### src/rtl/result_mag_pipe.sv
// result_mag_pipe
//
// Registered sign / magnitude / zero converter for the black-jack score
// difference (player minus dealer), with an optional BCD conversion for the
// seven-segment result display. Sits between the score comparator and the
// display driver.
//
// Build option:
//   RESULT_MAG_PIPE_BCD_EN  defined     -> multi-cycle double-dabble FSM,
//                                          bcd/bcd_ovf live, latency W cycles
//                           not defined -> single output register, latency 1,
//                                          bcd/bcd_ovf tied to 0
//
// Parameters:
//   W       raw_result width (>= 2)
//   DIGITS  number of BCD digits on bcd
//
// Ports:
//   clk         system clock, rising edge
//   rst_n       asynchronous active-low reset
//   in_valid    raw_result is valid
//   in_ready    block can accept (transfer on in_valid && in_ready)
//   raw_result  W-bit two's-complement input
//   out_valid   result registers hold a valid result
//   out_ready   consumer takes the result (retire on out_valid && out_ready)
//   sign        1 iff raw_result < 0
//   mag_result  |raw_result|, unsigned (covers -2^(W-1))
//   zero        raw_result == 0
//   bcd         BCD of mag_result, digit 0 in bits [3:0]
//   bcd_ovf     mag_result does not fit in DIGITS digits
//
// FSM (BCD build only):
//   state | meaning
//   IDLE  | empty, ready for a new input
//   CONV  | double-dabble running, one bit per cycle
//   DONE  | result valid, waiting for the consumer
module result_mag_pipe #(
  parameter int W      = 6,
  parameter int DIGITS = 2
) (
  input  logic                clk,
  input  logic                rst_n,
  input  logic                in_valid,
  output logic                in_ready,
  input  logic [W-1:0]        raw_result,
  output logic                out_valid,
  input  logic                out_ready,
  output logic                sign,
  output logic [W-1:0]        mag_result,
  output logic                zero,
  output logic [4*DIGITS-1:0] bcd,
  output logic                bcd_ovf
);

  logic         in_sign;
  logic [W-1:0] in_mag;
  logic         in_zero;
  logic         xfer;

  // -2^(W-1) negates to itself, which read as unsigned is the right magnitude
  assign in_sign = raw_result[W-1];
  assign in_mag  = in_sign ? (~raw_result + 1'b1) : raw_result;
  assign in_zero = (raw_result == '0);
  assign xfer    = in_valid && in_ready;

`ifdef RESULT_MAG_PIPE_BCD_EN

  localparam int BCD_W = 4 * DIGITS;
  localparam int SH_W  = BCD_W + W;
  localparam int CNT_W = $clog2(W + 1);

  typedef enum logic [1:0] {IDLE, CONV, DONE} state_t;

  state_t           state;
  state_t           state_nxt;
  logic [SH_W-1:0]  sh;
  logic [SH_W-1:0]  sh_adj;
  logic [CNT_W-1:0] cnt;
  logic             step;

  // add-3 correction on every BCD digit before the shift
  always_comb begin
    sh_adj = sh;
    for (int i = 0; i < DIGITS; i++) begin
      if (sh[W+4*i +: 4] >= 4'd5) begin
        sh_adj[W+4*i +: 4] = sh[W+4*i +: 4] + 4'd3;
      end
    end
  end

  always_comb begin
    state_nxt = state;
    in_ready  = 1'b0;
    out_valid = 1'b0;
    step      = 1'b0;
    case (state)
      IDLE: begin
        in_ready = 1'b1;
        if (in_valid) state_nxt = CONV;
      end
      CONV: begin
        step = 1'b1;
        if (cnt == CNT_W'(1)) state_nxt = DONE;
      end
      DONE: begin
        out_valid = 1'b1;
        in_ready  = out_ready;
        if (out_ready) state_nxt = in_valid ? CONV : IDLE;
      end
      default: state_nxt = IDLE;
    endcase
  end

  always_ff @(posedge clk or negedge rst_n) begin
    if (!rst_n) state <= IDLE;
    else        state <= state_nxt;
  end

  always_ff @(posedge clk or negedge rst_n) begin
    if (!rst_n) begin
      sh         <= '0;
      cnt        <= '0;
      bcd_ovf    <= 1'b0;
      sign       <= 1'b0;
      mag_result <= '0;
      zero       <= 1'b0;
    end else if (xfer) begin
      sh         <= {{BCD_W{1'b0}}, in_mag};
      cnt        <= CNT_W'(W);
      bcd_ovf    <= 1'b0;
      sign       <= in_sign;
      mag_result <= in_mag;
      zero       <= in_zero;
    end else if (step) begin
      sh      <= {sh_adj[SH_W-2:0], 1'b0};
      cnt     <= cnt - 1'b1;
      // anything leaving the top digit is a lost 10^DIGITS carry
      bcd_ovf <= bcd_ovf | sh_adj[SH_W-1];
    end
  end

  assign bcd = sh[SH_W-1 -: BCD_W];

`else

  assign in_ready = !out_valid || out_ready;

  always_ff @(posedge clk or negedge rst_n) begin
    if (!rst_n) begin
      out_valid  <= 1'b0;
      sign       <= 1'b0;
      mag_result <= '0;
      zero       <= 1'b0;
    end else if (xfer) begin
      out_valid  <= 1'b1;
      sign       <= in_sign;
      mag_result <= in_mag;
      zero       <= in_zero;
    end else if (out_ready) begin
      out_valid  <= 1'b0;
    end
  end

  assign bcd     = '0;
  assign bcd_ovf = 1'b0;

`endif

endmodule

### config.mk
export PLATFORM = ihp-sg13g2
export DESIGN_NAME = result_mag_pipe
export DESIGN_NICKNAME = d
export VERILOG_FILES = /design/src/rtl/result_mag_pipe.sv
export SDC_FILE = /design/constraint.sdc
export NUM_CORES = 1
export LEC_CHECK = 0
export BUFFER_PORTS_ARGS = -buffer_cell sg13g2_buf_2
export CORE_AREA = 20 20 83 86
export DETAILED_ROUTE_END_ITERATION = 16
export DIE_AREA = 0 0 103 106
export GPL_TIMING_DRIVEN = 0
export PLACE_DENSITY_LB_ADDON = 0.1
export SETUP_SLACK_MARGIN = 0.02
export SYNTH_ARGS = -nofsm -noshare
export SYNTH_HDL_FRONTEND = slang
export SYNTH_SLANG_ARGS = --single-unit
### constraint.sdc
create_clock -name clk -period 1 [get_ports clk]
set_input_delay 0.1 -clock clk [delete_from_list [all_inputs] [get_ports clk]]
set_output_delay 0.1 -clock clk [all_outputs]
set_load 0.05 [all_outputs]
# Word level (Yosys, flattened, before mapping)

Cells that the tools add are included.

Bitwise logic cells: 1
Order comparisons: 0
Divide/modulo/power cells: 0
Add/subtract/negate cells: 1
Shift operators: 0
Multiply operators: 0
Mux-type cells: 3
Equal/unequal tests: 0
Reductions and logical operators: 5

Operators with widths:

| kind                                                           | number |
|---|---|
| 6-bit by 1-bit adder with 6-bit output (second input constant) | 1 |
| 6-bit logical NOT                                              | 1 |
| 6-bit two-way mux                                              | 1 |
| 6-bit NOT                                                      | 1 |
| 1-bit two-way mux                                              | 2 |
| 2-bit nonzero test                                             | 1 |
| 1-bit logical AND                                              | 1 |
| 1-bit logical NOT                                              | 1 |
| 1-bit logical OR                                               | 1 |

Memories: 0
Register bits after elaboration: 9
RAM bits: 0
Logic and storage cells: 14
Output and inout bits: 19
Latch bits: 0
Bits of input ports: 10
ROM bits: 0

# Logic depth before layout (Yosys ltp)

Depth in word-level cells: 4
Mapped depth: 5
Depth with buffers taken out: 4

# Least setup slack after synthesis

No wires, ideal clock.

Path type: reg2reg
Start: register out_valid
End: register mag_result[5]
Arrival time: 0.872 ns
Data required time: 0.871 ns
Path buffers: 1
Slack: -0.001 ns
Stages on the path, launching flop included: 6
Library setup time: 0.129 ns
Clock period less this slack: 1.001 ns
Cells stage by stage: dfrbpq_1 > nand2b_2 > nand2_2 > buf_8 > nand2_1 > o21ai_1

Cells in the longest elaborated chain, start to end: 3

RTL lines:

| what                     | RTL line | source |
|---|---|---|
| start: declaration       | 46       | `output logic out_valid,` |
| start signal: assignment | 150      | `out_valid <= 1'b0;` |
| start signal: assignment | 155      | `out_valid <= 1'b1;` |
| start signal: assignment | 160      | `out_valid <= 1'b0;` |
| 1-bit logical NOT        | 146      | `assign in_ready = !out_valid \|\| out_ready;` |
| 1-bit logical OR         | 146      |  |
| via in_ready             | 44       | `output logic in_ready,` |
| 1-bit logical AND        | 64       | `assign xfer = in_valid && in_ready;` |
| end signal: assignment   | 157      | `mag_result <= in_mag;` |
| end: declaration         | 49       | `output logic [W-1:0] mag_result,` |

The timed path passes the listed nets, and every way through them passes these cells.
A chain may end at the register's enable or synchronous reset.

# Worst setup path after layout

Start: register out_valid
End: register mag_result[5]

Cells in the longest elaborated chain, start to end: 3

RTL lines:

| what              | RTL line |
|---|---|
| 1-bit logical NOT | 146 |
| 1-bit logical OR  | 146 |
| 1-bit logical AND | 64 |

No other way between the ends.

==> impl_metrics.toml <==
[outcome]
run_status = "finished clean"

[clocking]
tritoncts = "built"
cts_made_buffers = 3
ctsResizeCount = 0
clock-sinks = 9
cts_buffer_depth = 2
clock_latency_ps = 160
cts_setup_buffers = 0
clk_pin_slew_ps = 60
clockRootBuffer = "buf_2"
htree_levels = 1
cts_hold_buf = 0

[min_path]
holdCritPathClass = "primary input to async pin"

[layout]
nets = 94
drive_gt1_frac = 0.361
antenna_cells = 0
fin_util = 0.301
syn2layout_area_growth_pct = 32.6
stdcell_count = 83

[power]
p_leak_nw = 166
p_int_w = 0.000660
switchingPower_w = 0.000253
vdd_ir_drop_max_uv = 4480
swShare = 0.277
report.power.total_w = 0.000913
power.density_nw_per_um2 = 804
clkPwrFrac = 0.163
comb_power_share = 0.245
seqPwrFrac = 0.592

[sta]
fmax_mhz = 1180
tns_ps = 0
timing.final.ws_setup_ps = 152
drv_fanout = 0
slew-limit-headroom = 0.899
skew_ps = 1.56
tightest_slew_ps = 253
period_minus_slack_ps = 848
slew_viol_final = 0
hold_violations = 0
rsz0062_at_grt = "no"
post-route-period-util = 0.848
setup_violations = 0

[floorplanning]
rows = 16
die_area_um2 = 10900
coreArea_um2 = 3770
die_h_um = 106
dieWidth_um = 103
io_pins = 29
initial_core_util = 0.227
nWellTaps = 0

[detailed_routing]
drcViolationCount = 0
wirelength_mm = 1.99
antenna_left = 0
dr.pass1.iters = 2
viasPerCell = 4.57
drt-initial-drc-count = 7
wl_per_cell_um = 24.0
vias = 379

[setup_path]
critPathSlowestCell = "dfrbpq_2"
critPathCaptureType = "flip-flop"
cp.required_ps = 1040
arrival_ps = 890
regToRegEndpoint = "mag_result[5]$_DFFE_PN0P_"
crit_path_max_incr_delay_ps = 200
r2r-start = "out_valid$_DFFE_PN0P_"
worstSetupPathType = "flip-flop to flip-flop"
r2r_cells = 6
crit_chain = "nand2b_2 -> nand2_2 -> buf_8 -> buf_1 -> nand2_1 -> o21ai_1"
r2r_slack_ps = 150
startpoint_type = "flip-flop"
crit_fanout = 8

[grt]
grt_pass1_vias = 427
grtUsageTotal = 0.0277
grt_pass1_wl_mm = 2.92
grt_start_max_net_pins = 9
antenna_found_initial = 0
gr-total-overflow = 0

[yosys]
ys_seq_elements = 9
syn_avg_cell_area_um2 = 17.1
ys_seq_area_frac = 0.515
ys_types = 18
syn_area_um2 = 856
yosys_warnings = 1
synthCells = 50

[place]
dp_cells = 79
gp_congestion = 0.492
hpwl_mm = 1.70
portBuffers = 19
pre_cts_ws_ps = 126

[run]
drv_cap = 0
-- worst max-delay path, delay by kind of cell (launching register included) --
family          cells  cell delay (ps)
simple gates        3              250
buf+inv             2              240
flops               1              200
compound gates      1               40
-- registers in the layout, summed over array words and instances, names as in the netlist --
signal and count:
mag_result 6, zero 1, sign 1, out_valid 1
-- power groups by stage --
stage / sequential (W) / clock (W) / combinational, W
after floorplan: 0.000616 / 0 / 0.0000908
after global placement: 0.000549 / 0 / 0.000223
after detailed placement: 0.000549 / 0 / 0.000226
after CTS: 0.000541 / 0.000157 / 0.000226
after global routing: 0.000543 / 0.000176 / 0.000241
final: 0.000541 / 0.000149 / 0.000223
-- metal layers --
| layer | GRT usage | part of all wire | routed length [um] | vias up |
|---|---|---|---|---|
| Metal1 | - | - | - | 217 |
| Metal2 | 0.0676 | 0.52 | 1040 | 160 |
| Metal3 | 0.0464 | 0.47 | 946 | 2 |
| Metal4 | 0 | 0.0010 | 2 | 0 |
| Metal5 | 0 | 0 | 0 | - |
-- worst max path at each step --
stage / cells after the start / endpoint / startpoint
4_1_cts: 6 / mag_result[5]$_DFFE_PN0P_ / out_valid$_DFFE_PN0P_
3_5_place_dp: 7 / mag_result[5]$_DFFE_PN0P_ / out_ready
6_report: 6 / mag_result[5]$_DFFE_PN0P_ / out_valid$_DFFE_PN0P_
5_1_grt: 6 / mag_result[3]$_DFFE_PN0P_ / out_valid$_DFFE_PN0P_
3_3_place_gp: 5 / zero$_DFFE_PN0P_ / raw_result[0]
2_1_floorplan: 5 / mag_result[5]$_DFFE_PN0P_ / out_valid$_DFFE_PN0P_
-- metrics by stage --
stage	area [um2]	hold WS, ps
finish	1140	111
global route	1140	93.1
CTS	1140	106
detailed placement	1100	276
global placement	1090	273
floorplan	916	197
-- cell type report --
type / count / area (um2)
fill: 277 / 2640
sequential: 9 / 443
tie: 9 / 65.3
buffer: 10 / 88.9
multi-input combinational: 30 / 319
clock inverter: 1 / 5.44
clock buffer: 3 / 27.2
timing repair buffer: 21 / 187
-- cell usage after synthesis --
library cell	n	share of area
nand2_2	1	0.013
nor2b_1	1	0.011
nand2_1	9	0.076
nor4_2	1	0.025
nor3_1	1	0.011
nand2b_2	2	0.034
dfrbpq_1	9	0.51
buf_8	1	0.028
or2_2	1	0.013
xnor2_1	1	0.017
nand2b_1	1	0.011
mux2_2	1	0.023
nand3_1	1	0.011
o21ai_1	6	0.064
tielo	1	0.0085
buf_1	9	0.076
xor2_1	3	0.051
a21o_1	1	0.015
-- layout by cell type, fill, tap and decap left out --
cell type | Yosys | routed
a21o_1 | 1 | 1
buf_1 | 9 | 11
buf_2 | 0 | 22
buf_8 | 1 | 1
dfrbpq_1 | 9 | 8
dfrbpq_2 | 0 | 1
inv_1 | 0 | 1
mux2_2 | 1 | 1
nand2_1 | 9 | 9
nand2_2 | 1 | 1
nand2b_1 | 1 | 1
nand2b_2 | 2 | 2
nand3_1 | 1 | 1
nor2b_1 | 1 | 1
nor3_1 | 1 | 1
nor4_2 | 1 | 1
o21ai_1 | 6 | 6
or2_2 | 1 | 1
tielo | 1 | 9
xnor2_1 | 1 | 1
xor2_1 | 3 | 3
-- kinds of logic after synthesis --
family          Yosys count  synth area share
mux                       1            0.0233
xor+xnor                  4            0.0678
flops                     9             0.515
compound gates            7            0.0784
buf+inv                  10             0.104
other cells               1           0.00847
simple gates             18             0.203
No activity file was read; power rests on OpenSTA's default activity.
